[src/rtl/rf_wport_arbiter_pkg.sv]
`default_nettype none
// ============================================================================
// Module      : rf_wport_arbiter_pkg
// Description : Shared widths, register-zero constant and arbiter state codes
//               for the register-file write-port arbiter.
// Revision    : 1.0 - initial release
// ============================================================================
package rf_wport_arbiter_pkg;

    localparam int DATA_W_DEF   = 32;
    localparam int ADDR_W_DEF   = 5;
    localparam int MAX_WAIT_DEF = 4;

    localparam logic [4:0] ZERO_REG = 5'd0;

    typedef enum logic [0:0] {
        NORMAL  = 1'b0,
        STARVED = 1'b1
    } arb_state_t;

    // Counter must be able to hold MAX_WAIT itself (saturation value).
    function automatic int wait_cnt_w(input int max_wait);
        return $clog2(max_wait + 1);
    endfunction

endpackage
`default_nettype wire

[src/rtl/rf_wport_arbiter_mux2.sv]
`default_nettype none
// ============================================================================
// Module      : rf_wport_arbiter_mux2
// Description : Two-input mux used for the destination and write-data paths;
//               s = 1 selects the r1 (mult/div) input.
// Revision    : 1.0 - initial release
// ============================================================================
module rf_wport_arbiter_mux2 #(
    parameter int WIDTH = 5
) (
    input  logic             s,
    input  logic [WIDTH-1:0] a,
    input  logic [WIDTH-1:0] b,
    output logic [WIDTH-1:0] y
);

    assign y = s ? b : a;

endmodule
`default_nettype wire

[src/rtl/rf_wport_arbiter.sv]
`default_nettype none
// ============================================================================
// Module      : rf_wport_arbiter
// Description : Shares the register-file write port between the pipeline
//               writeback (r0, fixed priority) and the mult/div unit (r1,
//               aging-protected). Winning write is registered one cycle.
// Revision    : 1.0 - initial release
// ============================================================================
module rf_wport_arbiter
    import rf_wport_arbiter_pkg::*;
#(
    parameter int DATA_W   = DATA_W_DEF,
    parameter int ADDR_W   = ADDR_W_DEF,
    parameter int MAX_WAIT = MAX_WAIT_DEF
) (
    input  logic              clk,
    input  logic              reset,
    input  logic              r0_valid,
    output logic              r0_ready,
    input  logic [ADDR_W-1:0] r0_dest,
    input  logic [DATA_W-1:0] r0_data,
    input  logic              r1_valid,
    output logic              r1_ready,
    input  logic [ADDR_W-1:0] r1_dest,
    input  logic [DATA_W-1:0] r1_data,
    output logic              wsel,
    output logic              rf_we,
    output logic [ADDR_W-1:0] rf_wn,
    output logic [DATA_W-1:0] rf_d,
    output logic              starved
);

    localparam int                c_cnt_w     = wait_cnt_w(MAX_WAIT);
    localparam logic [c_cnt_w-1:0] c_wait_max  = c_cnt_w'(MAX_WAIT);
    localparam logic [c_cnt_w-1:0] c_wait_last = c_cnt_w'(MAX_WAIT - 1);
    localparam logic [ADDR_W-1:0]  c_zero_reg  = ADDR_W'(ZERO_REG);

    arb_state_t         r_state;
    logic [c_cnt_w-1:0] r_wait_cnt;
    logic               r_wsel;
    logic               r_rf_we;
    logic [ADDR_W-1:0]  r_rf_wn;
    logic [DATA_W-1:0]  r_rf_d;

    logic               w_grant0;
    logic               w_grant1;
    logic               w_grant;
    logic               w_r1_loses;
    logic [ADDR_W-1:0]  w_dest;
    logic [DATA_W-1:0]  w_data;

    // Grants depend only on the valids and the registered state.
    always_comb begin
        w_grant0 = 1'b0;
        w_grant1 = 1'b0;
        if (r_state == STARVED) begin
            w_grant1 = r1_valid;
            w_grant0 = r0_valid && !r1_valid;
        end else begin
            w_grant0 = r0_valid;
            w_grant1 = r1_valid && !r0_valid;
        end
    end

    assign w_grant    = w_grant0 || w_grant1;
    assign w_r1_loses = r1_valid && !w_grant1;

    rf_wport_arbiter_mux2 #(.WIDTH(ADDR_W)) u_mux2x5 (
        .s (w_grant1),
        .a (r0_dest),
        .b (r1_dest),
        .y (w_dest)
    );

    rf_wport_arbiter_mux2 #(.WIDTH(DATA_W)) u_mux2x32 (
        .s (w_grant1),
        .a (r0_data),
        .b (r1_data),
        .y (w_data)
    );

    always_ff @(posedge clk or posedge reset) begin
        if (reset) begin
            r_state    <= NORMAL;
            r_wait_cnt <= '0;
            r_wsel     <= 1'b0;
            r_rf_we    <= 1'b0;
            r_rf_wn    <= '0;
            r_rf_d     <= '0;
        end else begin
            // Register zero is accepted but never written.
            if (w_grant) begin
                r_wsel  <= w_grant1;
                r_rf_we <= (w_dest != c_zero_reg);
                r_rf_wn <= w_dest;
                r_rf_d  <= w_data;
            end else begin
                r_rf_we <= 1'b0;
            end

            if (!r1_valid || w_grant1) begin
                r_wait_cnt <= '0;
            end else if (r_wait_cnt != c_wait_max) begin
                r_wait_cnt <= r_wait_cnt + 1'b1;
            end

            if (r_state == NORMAL) begin
                if (w_r1_loses && (r_wait_cnt == c_wait_last)) begin
                    r_state <= STARVED;
                end
            end else begin
                if (w_grant1 || !r1_valid) begin
                    r_state <= NORMAL;
                end
            end
        end
    end

    assign r0_ready = w_grant0;
    assign r1_ready = w_grant1;
    assign wsel     = r_wsel;
    assign rf_we    = r_rf_we;
    assign rf_wn    = r_rf_wn;
    assign rf_d     = r_rf_d;
    assign starved  = (r_state == STARVED);

endmodule
`default_nettype wire
[config.mk]
export PLATFORM = ihp-sg13g2
export DESIGN_NAME = rf_wport_arbiter
export DESIGN_NICKNAME = d
export VERILOG_FILES = /design/src/rtl/rf_wport_arbiter_pkg.sv /design/src/rtl/rf_wport_arbiter_mux2.sv /design/src/rtl/rf_wport_arbiter.sv
export SDC_FILE = /design/constraint.sdc
export NUM_CORES = 1
export LEC_CHECK = 0
export BUFFER_PORTS_ARGS = -buffer_cell sg13g2_buf_2
export CAP_MARGIN = 20
export CELL_PAD_IN_SITES_DETAIL_PLACEMENT = 1
export CELL_PAD_IN_SITES_GLOBAL_PLACEMENT = 1
export CORE_MARGIN = 22
export CORE_UTILIZATION = 38
export DETAILED_ROUTE_END_ITERATION = 10
export GPL_ROUTABILITY_DRIVEN = 0
export HOLD_SLACK_MARGIN = 0.03
export PLACE_DENSITY_LB_ADDON = 0.1
export SYNTH_ARGS = -nofsm -noshare
export SYNTH_HDL_FRONTEND = slang
export SYNTH_SLANG_ARGS = --single-unit
export TNS_END_PERCENT = 5
[constraint.sdc]
create_clock -name clk -period 1.8 [get_ports clk]
set_input_delay 0.27 -clock clk [delete_from_list [all_inputs] [get_ports clk]]
set_output_delay 0.27 -clock clk [all_outputs]
set_load 0.005 [all_outputs]
Word level (Yosys, flattened, before mapping)
Cells that the tools add are included.
{"block": "totals", "register_bits": 43, "output_inout_bits": 42}
{"block": "op_classes", "n_addsub": 1, "eq_ne": 2, "mux": 10, "n_reduce_logical": 11}
{"op": "$mux 32", "count": 1}
{"op": "$mux 1", "count": 6}
{"op": "$mux 3", "count": 2}
{"op": "$mux 5", "count": 1}
{"op": "$reduce_bool 5->1", "count": 1}
{"op": "$logic_and 1x1->1", "count": 4}
{"op": "$add 3x1->3 const B", "count": 1}
{"op": "$eq 3x2->1 const B", "count": 1}
{"op": "$logic_not 1->1", "count": 3}
{"op": "$ne 3x3->1 const B", "count": 1}
{"op": "$logic_or 1x1->1", "count": 2}
{"op": "$reduce_bool 2->1", "count": 1}

Logic depth before layout (Yosys ltp)
Gate-level depths: netlist (run 1).
{"block": "depth", "word_depth": 8, "ltp_mapped": 5, "ltp_nobuf": 3}

By module
From an unflattened synthesis (run 1), not the netlist that was laid out.
{"block": "unflattened", "cells_unflattened": 145, "hier_area_um2": 3886.4}
{"mod": "rf_wport_arbiter", "n_inst": 1, "cells_per_inst": 104, "area_per_inst_um2": 3030.0, "seq_area_each_um2": 2106.5}
{"mod": "rf_wport_arbiter_mux2 (u_mux2x32)", "n_inst": 1, "cells_per_inst": 36, "area_per_inst_um2": 765.7, "seq_area_each_um2": 0.0}
{"mod": "rf_wport_arbiter_mux2 (u_mux2x5)", "n_inst": 1, "cells_per_inst": 5, "area_per_inst_um2": 90.7, "seq_area_each_um2": 0.0}

Worst setup path after synthesis (run 1)
Ideal clock, no wire load.
{"block": "synth_timing", "path_type": "input -> output", "start": "input r0_valid", "end": "output r0_ready", "t_arrival_ns": 0.591, "setup_slack_ns": 0.939, "path_stages": 3, "cell_sequence": "inv_1 a21oi_2 buf_2"}
{"block": "synth_between", "elab_chain_cells": 2}
{"element": "start, declared", "line": "rf_wport_arbiter.sv:18", "text": "input logic r0_valid,"}
{"element": "$logic_and 1x1->1", "line": "rf_wport_arbiter.sv:58", "text": "w_grant0 = r0_valid && !r1_valid;"}
{"element": "$mux 1 *", "line": "rf_wport_arbiter.sv:56", "text": "if (r_state == STARVED) begin"}
{"element": "end, declared", "line": "rf_wport_arbiter.sv:19", "text": "output logic r0_ready,"}
Every way passes the cells marked *; elsewhere a longest branch is shown, timed or not.

Worst setup path in the final report (run 1)
{"block": "layout_timing", "start": "register r_state, in the netlist starved", "end": "output r0_ready"}
{"block": "layout_between", "elab_chain_cells": 1}
{"element": "start, declared", "line": "rf_wport_arbiter.sv:38", "text": "arb_state_t r_state;"}
{"element": "start signal, assigned", "line": "rf_wport_arbiter.sv:84", "text": "r_state <= NORMAL;"}
{"element": "start signal, assigned", "line": "rf_wport_arbiter.sv:109", "text": "r_state <= STARVED;"}
{"element": "start signal, assigned", "line": "rf_wport_arbiter.sv:113", "text": "r_state <= NORMAL;"}
{"element": "$mux 1", "line": "rf_wport_arbiter.sv:56"}
No other way between the ends.

==> results.md, run 1 <==
Cells and area:
- From synthesis to final layout, the design area changed by 34.6%.
- The final cell area excluding filler cells is ~0.0051 mm2.
- Across the whole layout, storage elements account for between 0.002 and 0.0025 mm2.
- At the end of the flow, the number of nets in the layout was roughly 460.
- The number of diodes is 0.
- The fraction of final layout cells with drive strength greater than 1 is 35.1%.
- The layout filler cell count is approximately 700.
- The finished layout holds 382 standard cells, fillers aside.
- The multi-input combinational cell area is between 0.001 and 0.0015 mm2.

Worst setup path:
- The worst setup path is of the reg -> out kind.
- Along the worst path, the maximum fanout reaches 7.
- The largest single stage delay on the critical path is between 200 and 300 ps.
- Among cell families on the critical path, the largest total delay comes from buffers and inverters.
- The worst setup path is captured at a primary output.
- The number of buffers and inverters on the critical path is 2.
- Walking the worst path, the cells encountered are a21oi_2 -> buf_1 -> buf_2.
- Among all stages on the critical path, the largest delay is contributed by dfrbpq_1.
- STA classifies the critical path startpoint as a flip-flop.
- The arrival time at the worst endpoint is 940 ps.
- The critical path required time is 1530 ps.

Die:
- In this run the vertical extent of the chip is roughly 140 um.
- Measured along the x axis, the die boundary spans around 140 um.
- After floorplanning, the core was divided into 26 placement rows.
- The number of well taps is 0.
- The die covers roughly 0.021 mm2.
- 120 I/O pins were placed.
- Once the floorplan was initialized, standard cells occupied 38.8% of the core.
- The core area is roughly 0.01 mm2.

Pwr:
- The worst voltage drop across the vdd grid is between 3 and 4 mV.
- The power per cell area is between 400 and 500 mW/mm2.
- The analysis attributes to cell leakage a power of between 200 and 300 nW.
- Of the total power, the share spent switching nets is about 18%.
- Of the total power, combinational logic draws 12.6%.
- The clock network burns about a fifth of the power.
- Of the total power, registers draw 67.6%.
- The net switching power figure is between 300 and 400 uW.
- The internal portion of the total power is between 1.5 and 2 mW.

Timing:
- The number of max-fanout violations in the final report is 0.
- The clock arrives with roughly 3.5 ps of skew.
- The worst setup margin is 594 ps.
- Setup repair after global routing left no endpoint under its margin.
- The maximum clock frequency is between 800 and 900 MHz.
- For the pin with the worst max-slew slack, the measured transition is about 240 ps.
- For the final routed database, the setup TNS stands at 0 ps.
- The final critical path time including I/O delays and setup is about 1200 ps.
- The count of pins over their slew limit is 0.
- Across all hold checks on the routed design, the worst slack comes to 207 ps.
- Measured against its own limit, the worst slew margin works out to about nine tenths.
- Setup violations remaining at the end of the flow were counted as 0.
- The share of the clock period used by the worst path is 67.0%.
- The number of hold violations in the final report was 0.

Drt:
- The initial DRC count is between 100 and 150.
- Wire segments on Metal4 add up to 28 um in the final route.
- Dividing the detail-routed wire length by the instance count gives between 20 and 30 um.
- The total wire length is 10.4 mm.
- In this run the remaining antenna-violating nets after routing total 0.
- After detailed routing, the number of remaining DRC violations is 0.
- The Metal3 wire length is between 4 and 5 mm.
- The number of vias after detailed routing is slightly below 2000.
- After detailed routing, the wire length on Metal2 is 5.69 mm.
- Using the TritonRoute via totals, the vias-per-cell ratio works out to approximately 5.2.
- The first TritonRoute pass finished after 4 iterations.

Global route:
- The maximum number of pins on one net before global-route repair is 9.
- The number of global-route vias before repair was around 2300.
- For this run, the total global-route usage over all layers was measured as around 7.0%.
- The first global-routing pass estimated approximately 16 mm of wire.
- The final global-route overflow total is 0.
- The initial antenna violation count is 0.

Synthesis:
- The post-synthesis instance total is 235.
- For this run, the register share of the synthesized area comes to between 50% and 60%.
- The top cell type's share of synthesized area is between 50% and 60%.
- The mean cell area of the mapped netlist is 16.1 um2.
- The total nets after synthesis is roughly 310.
- The leading register cell type out of synthesis is dfrbpq_1.
- Sorting the synthesized cells by area gives the leading types as dfrbpq_1 (56%), a221oi_1 (15%), inv_1 (9.6%).
- The leading area contributor after synthesis is dfrbpq_1.
- Yosys instantiated no cell more often than inv_1.
- For this run, the number of Yosys warnings is 1.
- The distinct cell type count of the synthesized netlist is 21.
- The count of state elements after synthesis is 43.
- By count the netlist is led by inv_1 (67), dfrbpq_1 (43), a221oi_1 (38), nor2_1 (32).
- In this run the cell area of the synthesized design comes to ~0.0038 mm2.

Placement:
- Before CTS, the worst setup slack after placement is around 430 ps.
- The number of buffers added on ports is between 100 and 150.
- The detailed placement HPWL is ~9 mm.
- Once placement finished, the instance area stood at slightly below 0.005 mm2.
- The number of placed instances, taps included, is 368.

Clock tree:
- The count of instances resized after the clock tree is built is 0.
- The maximum count of clock buffers along a single path is 2.
- The clock insertion delay at the later pin of the skew report is 230 ps.
- The number of buffers inserted by post-CTS setup repair is 0.
- After clock tree synthesis, the clock-pin slew on the worst setup and hold paths is roughly 40 ps.
- Clock tree synthesis found a total of 43 sinks.
- The count of hold buffers inserted by post-cts repair is 0.
- The level count of the clock H-tree is 3.
- Counting the buffers created by CTS gives 9.
- In this run the clock root is driven by a buf_4.
- The TritonCTS clock tree is done.

Worst hold path:
- The path category of the worst min-delay check is in -> reg.

Run:
- The tool flagged a number of max-cap violations equal to 0.

Status:
- The run finished with clean final reports.
power groups by stage:
stage | registers (mW) | clock network [mW] | logic [mW]
final | 1.38 | 0.405 | 0.258
after global routing | 1.39 | 0.455 | 0.288
after CTS | 1.38 | 0.419 | 0.265
after detailed placement | 1.39 | 0 | 0.264
after global placement | 1.39 | 0 | 0.258
after floorplan | 1.39 | 0 | 0.100
worst min-delay path, stage by stage:
cell and delay [ps]:
buf_2 60, inv_1 30, a221oi_1 50
state kept, by name, indices dropped and copies added (netlist names):
| name | flops |
|---|---|
| r_wait_cnt | 3 |
| rf_d | 32 |
| rf_we | 1 |
| rf_wn | 5 |
| starved | 1 |
| wsel | 1 |
stage by stage:
stage / util [%] / total power, mW
floorplan: - / 1.49
detailed placement: 50.7 / 1.66
global route: 52.3 / 2.13
global placement: 50.7 / 1.65
CTS: 52.3 / 2.06
finish: 52.3 / 2.04
area by class of cell:
type / count / area share (%)
clock buffers: 9 / 2.56
clock inverters: 5 / 0.533
inverters: 67 / 7.15
multi-input cells: 113 / 23.5
flip-flops and latches: 43 / 41.3
repair buffers: 145 / 25.0
cell families (layout without fill, tap and decap cells):
family	Yosys count	in the layout	synth area share [%]
and+or+nand+nor	60	60	12.9
DFF	43	43	55.6
buffers and inverters	79	226	12.8
AOI/OAI and AO/OA	51	51	18.0
xor gates and xnor gates	2	2	0.766
path summary, 6_finish.rpt:
path | from | to | slack, ps | cells after the start
max in group asynchronous | reset | r_wait_cnt[2] | 960 | 4
max | starved | r0_ready | 590 | 3
max reg2reg | starved | rf_d[16] | 730 | 5
min in group asynchronous | reset | rf_wn[3] | 370 | 2
min reg2reg | r_wait_cnt[2] | starved | 280 | 1
min | r1_data[0] | rf_d[0] | 210 | 3
per-layer routing:
layer | track usage [%] | up-vias | part of all wire (%)
Metal1 | - | 1098 | -
Metal4 | 0 | 0 | 0.27
Metal5 | 0 | - | 0
Metal2 | 18.0 | 877 | 54
Metal3 | 11.0 | 8 | 45
cell usage in the layout (no fill, tap or decap), types with 2 or more instances in the layout:
cell type	n
dfrbpq_1	43
buf_1	23
nor2_1	32
nand2_1	2
o21ai_1	10
buf_2	122
a21o_1	2
nor3_1	3
buf_4	9
nand2b_1	10
a221oi_1	38
inv_1	72
nor2b_1	8
Power figures use the tool's default switching activity.
==> inputs of run 2 (changes only) <==
--- a/config.mk
+++ b/config.mk
@@ -10,7 +10,7 @@
 export CELL_PAD_IN_SITES_DETAIL_PLACEMENT = 1
 export CELL_PAD_IN_SITES_GLOBAL_PLACEMENT = 1
 export CORE_MARGIN = 22
-export CORE_UTILIZATION = 38
+export CORE_UTILIZATION = 31
 export DETAILED_ROUTE_END_ITERATION = 10
 export GPL_ROUTABILITY_DRIVEN = 0
 export HOLD_SLACK_MARGIN = 0.03
==> constraint.sdc (replaced) <==
create_clock -name clk -period 1 [get_ports clk]
set_input_delay 0.15 -clock clk [delete_from_list [all_inputs] [get_ports clk]]
set_output_delay 0.15 -clock clk [all_outputs]
set_load 0.005 [all_outputs]
==> results.md, run 2 (synthesis gave the netlist of run 1 again) <==
Status:
- The run finished with clean final reports.

Placement:
- Summed over all nets, the half-perimeter wirelength after detailed placement is between 9 and 10 mm.
- The count of buffers added on input and output ports is 119.
- The cell count after placement is between 300 and 400.
- Summing all placed instances gives a cell area of slightly above 0.005 mm2.

Die:
- The flow inserted 0 tap cells.
- The die outline width is around 150 um.
- The floorplan step defined a core boundary enclosing approximately 0.012 mm2.
- Row generation in the floorplan step produced 29 rows.
- The total die area is roughly 0.024 mm2.
- The number of top-level pins is between 100 and 150.
- The y dimension of the die is about 150 um.
- Once the floorplan was initialized, standard cells occupied about a third of the core.

Worst setup path:
- The nature of the critical path endpoint is a primary output.
- The launching instance or port of the critical path is starved.
- The type of element launching the critical path is a flip-flop.
- The maximum fanout encountered on the critical timing path is 8.
- The capture point of the worst path is r0_ready.
- The startpoint identified for the worst register-to-register timing path is starved.
- The library cell contributing the largest single delay on the critical path is dfrbpq_2.
- Walking the worst path, the cells encountered are buf_1 -> a21oi_2 -> buf_8 -> buf_2.
- The endpoint identified for the worst register-to-register timing path is rf_d[25].
- Data on the critical path is required at its endpoint by 850 ps.
- The worst register-to-register path has a setup slack of around 70 ps.
- The setup path with the least slack is of type reg -> out.
- The largest single stage delay on the critical path is roughly 190 ps.
- The count of cells along the worst register-to-register path is 6.
- STA puts the critical path data arrival time at slightly below 800 ps.

Run:
- The count of max-cap constraint violations is 0.

Timing:
- Setup repair after global routing left no endpoint under its margin.
- The final critical path takes up between 90% and 100% of the cycle.
- The final critical path time including I/O delays and setup is about 940 ps.
- The count of pins over their slew limit was 0.
- After routing, the total negative slack on setup checks comes to 0 ps.
- The number of hold violations in the final report is 0.
- The worst hold margin is slightly above 90 ps.
- Based on the critical path, the design can be clocked at up to around 1100 MHz.
- The slew at the pin with the worst max-slew slack is roughly 230 ps.
- The number of max-fanout violations in the final report was 0.
- Across the routed clock network, the largest skew measured is about 2.8 ps.
- Measured against its own limit, the worst slew margin works out to 90.8%.
- Setup violations remaining at the end of the flow were counted as 0.

Pwr:
- The power per cell area is around 700 mW/mm2.
- The sequential share of power is 66.7%.
- Combinational logic burns a little over an eighth of the power.
- Summed over all cells, the static leakage comes to approximately 420 nW.
- The part of the power in the clock network is about a fifth.
- Net switching is between 15 and 20% of the power.
- The internal power of the cells totals slightly above 3 mW.
- The net switching power figure is 672 uW.
- The worst voltage drop across the vdd grid is roughly 6.5 mV.

Global route:
- The final global-route overflow total is 0.
- The number of global-route vias before repair came to ~2400.
- The maximum number of pins on one net before global-route repair is 9.
- The initial antenna violation count is 0.
- For this run, the total global-route usage over all layers was measured as around 6.3%.
- The global-route wire length before repair is 16.5 mm.

Clock tree:
- The H-tree was split into 3 levels.
- The TritonCTS clock tree is done.
- The root buffer cell chosen for the clock tree is buf_4.
- The clock insertion delay at the later pin of the skew report is approximately 230 ps.
- Buffers inserted during clock tree synthesis total 9.
- For this design, the sink count on the clock tree is 43.
- In this run the deepest clock path goes through 2 buffers.
- Clock-pin slew was measured on the worst setup and hold paths at 50 ps.

Drt:
- The initial DRC count is 73.
- For this block, the via count after detailed routing is approximately 2000.
- The detailed-route vias per instance is 5.17.
- The length of the first detailed-routing pass in iterations is 4.
- The final routed DRC violation total is 0.
- The remaining antenna violation count is 0.
- Summed over all layers, the routed wires come to roughly 11 mm.
- After detailed routing, the average wire length per cell comes to around 28 um.

Worst hold path:
- The path category of the worst min-delay check is in -> reg.

Cells and area:
- The number of flip-flops under the largest register name is 32.
- The layout overhead on the synthesized area is 39.1%.
- The number of diodes is 0.
- The fraction of final layout cells with drive strength greater than 1 is between 30% and 40%.
- In the layout the commonest cells are buf_2 (125), inv_1 (71), dfrbpq_1 (42), a221oi_1 (38), nor2_1 (32).
- The multi-input combinational cells in the finished layout cover a total of around 0.0012 mm2.
- The sequential standard cell area is ~0.0021 mm2.
- The count of non-filler cells in the finished layout is around 390.
- Summing all non-filler instances in the final layout gives an area of around 0.0053 mm2.
- The final core area utilization is roughly 44%.
- Leaving out fill and tap cells, the most frequent cell in the layout is buf_2.
- At the end of the flow, the number of nets in the layout was roughly 460.
- The layout filler cell count is around 880.
[run 2: final cells by class]
cell class / count / area share [%]
sequential: 43 / 40.0
timing repair buffer: 152 / 27.3
multi-input combinational: 113 / 22.8
inverter: 67 / 6.95
clock buffer: 9 / 2.48
clock inverter: 5 / 0.516
[run 2: how the worst min path moves through the flow]
| stage | to | from | cells past startpoint |
|---|---|---|---|
| 6_report | rf_d[10] | r0_data[10] | 3 |
| 5_1_grt | rf_d[3] | r1_data[3] | 3 |
| 4_1_cts | rf_d[2] | r1_data[2] | 3 |
| 3_5_place_dp | starved | r_wait_cnt[2] | 1 |
| 3_3_place_gp | starved | r_wait_cnt[2] | 1 |
| 2_1_floorplan | starved | r_wait_cnt[2] | 1 |
[run 2: repair_timing]
action	in CTS	in global routing
hold buffers	0	0
gates resized for setup	1	0
endpoints found under the hold margin	0	0
setup buffers	2	1
pin swaps	1	1
setup endpoints to repair	1	1
[run 2: power by group through the flow]
stage | sequential [mW] | combinational, mW | clock, mW
floorplan | 2.51 | 0.180 | 0
global placement | 2.51 | 0.498 | 0
detailed placement | 2.51 | 0.507 | 0
CTS | 2.49 | 0.512 | 0.778
global route | 2.50 | 0.554 | 0.845
finish | 2.49 | 0.495 | 0.743
[run 2: metrics by stage]
stage / setup WS [ps] / power (mW)
6_report: 64.7 / 3.72
5_1_grt: 0.107 / 3.90
4_1_cts: 9.43 / 3.78
3_5_place_dp: 41.9 / 3.02
3_3_place_gp: 59.0 / 3.01
2_1_floorplan: 207 / 2.69
[run 2: worst max-delay path, delay by kind of cell, from the launching register on]
| family | cells | cell delay, ps |
|---|---|---|
| buffers and inverters | 3 | 260 |
| DFF | 1 | 190 |
| AOI/OAI and AO/OA | 1 | 100 |
[run 2: per-layer routing]
layer	wire length [um]	GRT usage (%)	up-vias
Metal5	0	0	-
Metal4	21	0	0
Metal3	4710	9.71	8
Metal2	6190	16.4	890
Metal1	-	-	1112
==> inputs of run 3 (changes only) <==
--- a/config.mk
+++ b/config.mk
@@ -10,12 +10,13 @@
 export CELL_PAD_IN_SITES_DETAIL_PLACEMENT = 1
 export CELL_PAD_IN_SITES_GLOBAL_PLACEMENT = 1
 export CORE_MARGIN = 22
-export CORE_UTILIZATION = 31
+export CORE_UTILIZATION = 34
 export DETAILED_ROUTE_END_ITERATION = 10
 export GPL_ROUTABILITY_DRIVEN = 0
 export HOLD_SLACK_MARGIN = 0.03
 export PLACE_DENSITY_LB_ADDON = 0.1
 export SYNTH_ARGS = -nofsm -noshare
 export SYNTH_HDL_FRONTEND = slang
+export SYNTH_HIERARCHICAL = 1
 export SYNTH_SLANG_ARGS = --single-unit
 export TNS_END_PERCENT = 5
==> results.md, run 3 <==
Status:
- The flow ran to the end, and the final reports show no timing, DRC or antenna violations.

Clock tree:
- The sink count of the clock tree is between 40 and 50.
- The number of buffers created by CTS is 9.
- The clock insertion delay at the later pin of the skew report is 230 ps.
- TritonCTS built the clock tree.
- The H-tree generated during clock tree synthesis spans 3 levels.
- The maximum count of clock buffers along a single path is 2.
- The register clock-pin slew on the reported worst setup and hold paths is ~50 ps.
- CTS placed an instance of buf_4 at the clock tree root.

Global route:
- The initial antenna violation count is 0.
- The number of global-route vias before repair is between 1500 and 2000.
- The maximum number of pins on one net before global-route repair is 9.
- Global routing used roughly 5.5% of the available tracks.
- The final global-route overflow total is 0.
- The first global-routing pass estimated 13.0 mm of wire.

Worst setup path:
- The nature of the critical path endpoint is a flip-flop.
- For the worst flop-to-flop path, the logic depth is 6.
- The setup slack on the worst flop-to-flop path is between 10 and 15 ps.
- The delay of the slowest cell on the worst path is 190 ps.
- The signal on the critical path passes through nand2b_1 -> and2_2 -> buf_2 -> mux2_1 -> nor4_2 -> a21oi_1.
- The library cell contributing the largest single delay on the critical path is dfrbpq_1.
- The worst register-to-register path ends at rf_we.
- STA classifies the critical path startpoint as a flip-flop.
- STA puts the critical path data required time at between 1000 and 1500 ps.
- The startpoint of the lowest-slack register-to-register path is starved.
- The arrival time at the worst endpoint is ~1100 ps.
- The worst setup path is of the reg -> reg kind.
- Of all nets on the critical path, the largest fanout is 3.

Drt:
- The amount of wire on Metal4 after detailed routing is 0 um.
- The detailed router finished its first iteration with 34 violations.
- The detail route stage leaves a number of antenna-violating nets equal to 0.
- The Metal3 wire length is between 4 and 5 mm.
- After detailed routing, the wire length on Metal2 is 4.63 mm.
- The length of the first detailed-routing pass in iterations is 3.
- The final routed DRC violation total is 0.
- The detailed-route vias per instance is 5.14.
- The detailed router placed roughly 1600 vias in this run.
- The total wire length is slightly above 9 mm.
- Dividing the detail-routed wire length by the instance count gives ~30 um.

Synthesis:
- The most instantiated library cell after synthesis is mux2_1.
- The count of state elements after synthesis is between 40 and 50.
- The post-synthesis instance total is roughly 150.
- The top cell type's share of synthesized area is 54.2%.
- By area the synthesized netlist is led by dfrbpq_1 (54%), mux2_1 (33%), buf_16 (4.7%).
- The area of the mapped netlist is approximately 0.0039 mm2.
- The sequential fraction of the synthesis area is between 50% and 60%.
- By count the netlist is led by mux2_1 (71), dfrbpq_1 (43), buf_16 (4), inv_1 (3).
- The mean cell area of the mapped netlist is ~27 um2.
- The biggest area contributor in the post-synthesis netlist is dfrbpq_1.
- The number of nets handed over by synthesis was around 220.
- Synthesis instantiated 21 different standard cells from the library.
- The Yosys step of the flow raised 5 warnings.
- In the synthesized netlist the dominant register cell turns out to be dfrbpq_1.

Timing:
- At the pin with the least slew margin, the transition time is between 200 and 250 ps.
- The share of the clock period used by the worst path is 98.7%.
- The setup-violating endpoint count in the final report is 0.
- Derived from the worst setup path, the maximum achievable clock frequency is 1010 MHz.
- Subtracting the final worst setup slack from the clock period gives ~1000 ps.
- The number of hold violations in the final report came to 0.
- In this run the tightest slew margin relative to its limit is around 91%.
- The post-route setup TNS is 0 ps.
- Setup repair after global routing could not meet its margin everywhere.
- The worst hold margin is between 150 and 200 ps.
- The clock arrives with 5.13 ps of skew.
- The number of max-fanout violations in the final report is 0.
- The count of pins over their slew limit came to 0.

Pwr:
- The leakage power figure is between 300 and 400 nW.
- The part of the power in the clock network is a little under a fifth.
- The internal power of the cells totals about 3.2 mW.
- The worst voltage drop across the vdd grid is roughly 5.3 mV.
- The sequential share of power is roughly two thirds.
- The net switching power figure is between 600 and 700 uW.
- The switching share of power is between 10% and 20%.
- Summing internal, switching and leakage power gives a little under 4 mW.
- The power per cell area is a little over 700 mW/mm2.
- Per report_power, the combinational group accounts for between 10% and 20% of the total.

Die:
- The y dimension of the die is ~150 um.
- The number of well taps is 0.
- The count of standard-cell rows is 28.
- In this run the horizontal extent of the chip is roughly 150 um.
- The core area is about 0.011 mm2.
- The die covers about 0.023 mm2.
- The starting utilization of the core area is roughly 34%.
- In this run the count of I/O pins placed on the die edge is 120.

Cells and area:
- The register with the most flip-flops in the layout has 32 of them.
- Compared with the post-synthesis result, the final layout area differs by 37.0%.
- The post-route netlist has 50.2% of its cells at a drive strength greater than 1.
- Counting the fill cells in the layout gives around 730.
- Registers take 0.00211 mm2.
- The repair_antennas step left the layout with diodes totalling 0.
- The multi-input combinational cell area is ~0.0015 mm2.
- The number of nets in the finished design is roughly 380.
- In the layout the commonest cells are buf_2 (123), mux2_1 (71), dfrbpq_1 (43), buf_1 (16).
- Cells fill a little under half of the core in the end.
- The library cell used most frequently in the layout, excluding fill and tap cells, is buf_2.

Placement:
- The detailed placement HPWL is 7.76 mm.
- During placement, the flow inserted port buffers numbering roughly 120.

Worst hold path:
- The worst hold path belongs to the class in -> async.

Run:
- Across the run, the number of max-cap violations was 0.
## run 3: cell families (layout without fill, tap and decap cells)
logic type / count (synthesis) / after routing / synth area share [%]
AOI/OAI and AO/OA: 4 / 4 / 1.03
xor gates and xnor gates: 2 / 2 / 0.747
buffers and inverters: 11 / 169 / 7.05
DFF: 43 / 43 / 54.2
muxes: 73 / 73 / 34.2
and+or+nand+nor: 12 / 12 / 2.80
## run 3: how the worst max path moves through the flow
stage	startpoint	slack, ps	cells past startpoint	to
floorplan	starved	-60	6	rf_d[0]
CTS	starved	6	6	rf_d[10]
finish	starved	10	6	rf_we
global placement	r0_valid	-7	7	rf_we
detailed placement	r0_valid	-40	7	rf_we
global route	starved	-40	6	rf_we
## run 3: per-stage QoR
stage / instances / cell area (um2) / setup slack (ps)
after floorplan: 145 / 3890 / -62.9
after global placement: 287 / 5090 / -7.49
after detailed placement: 287 / 5090 / -42.2
after CTS: 301 / 5270 / 5.53
after global routing: 303 / 5320 / -42.3
final: 303 / 5320 / 13.2
## run 3: critical path: cells and delay by family (launching register included)
kind	cells	cell delay, ps
AO/OA/AOI/OAI	1	80
buffers and inverters	1	100
flip-flops	1	190
multiplexers	1	180
AND/OR/NAND/NOR	3	340
## run 3: cell type report
class / instances / area share (%)
flip-flops and latches: 43 / 39.6
repair buffers: 152 / 28.6
multi-input cells: 91 / 28.5
clock buffers: 9 / 2.45
clock inverters: 5 / 0.511
inverters: 3 / 0.375
## run 3: per-layer routing
layer   vias to the layer above  track usage [%]
Metal2                      689             12.8
Metal3                        2             9.55
Metal1                      866                -
Metal4                        0                0
Metal5                        -                0
## run 3: power groups by stage
stage / combinational (mW) / sequential, mW / clock [mW]
floorplan: 0.289 / 2.55 / 0
global placement: 0.583 / 2.56 / 0
detailed placement: 0.590 / 2.56 / 0
CTS: 0.594 / 2.53 / 0.766
global route: 0.643 / 2.54 / 0.843
finish: 0.591 / 2.53 / 0.738
## run 3: what timing repair did
item / 4_1_cts / 5_1_grt
pin swaps: 0 / 1
endpoints found under the setup margin: 25 / 28
resized for setup: 4 / 4
hold buffers: 0 / 0
setup buffers: 0 / 2
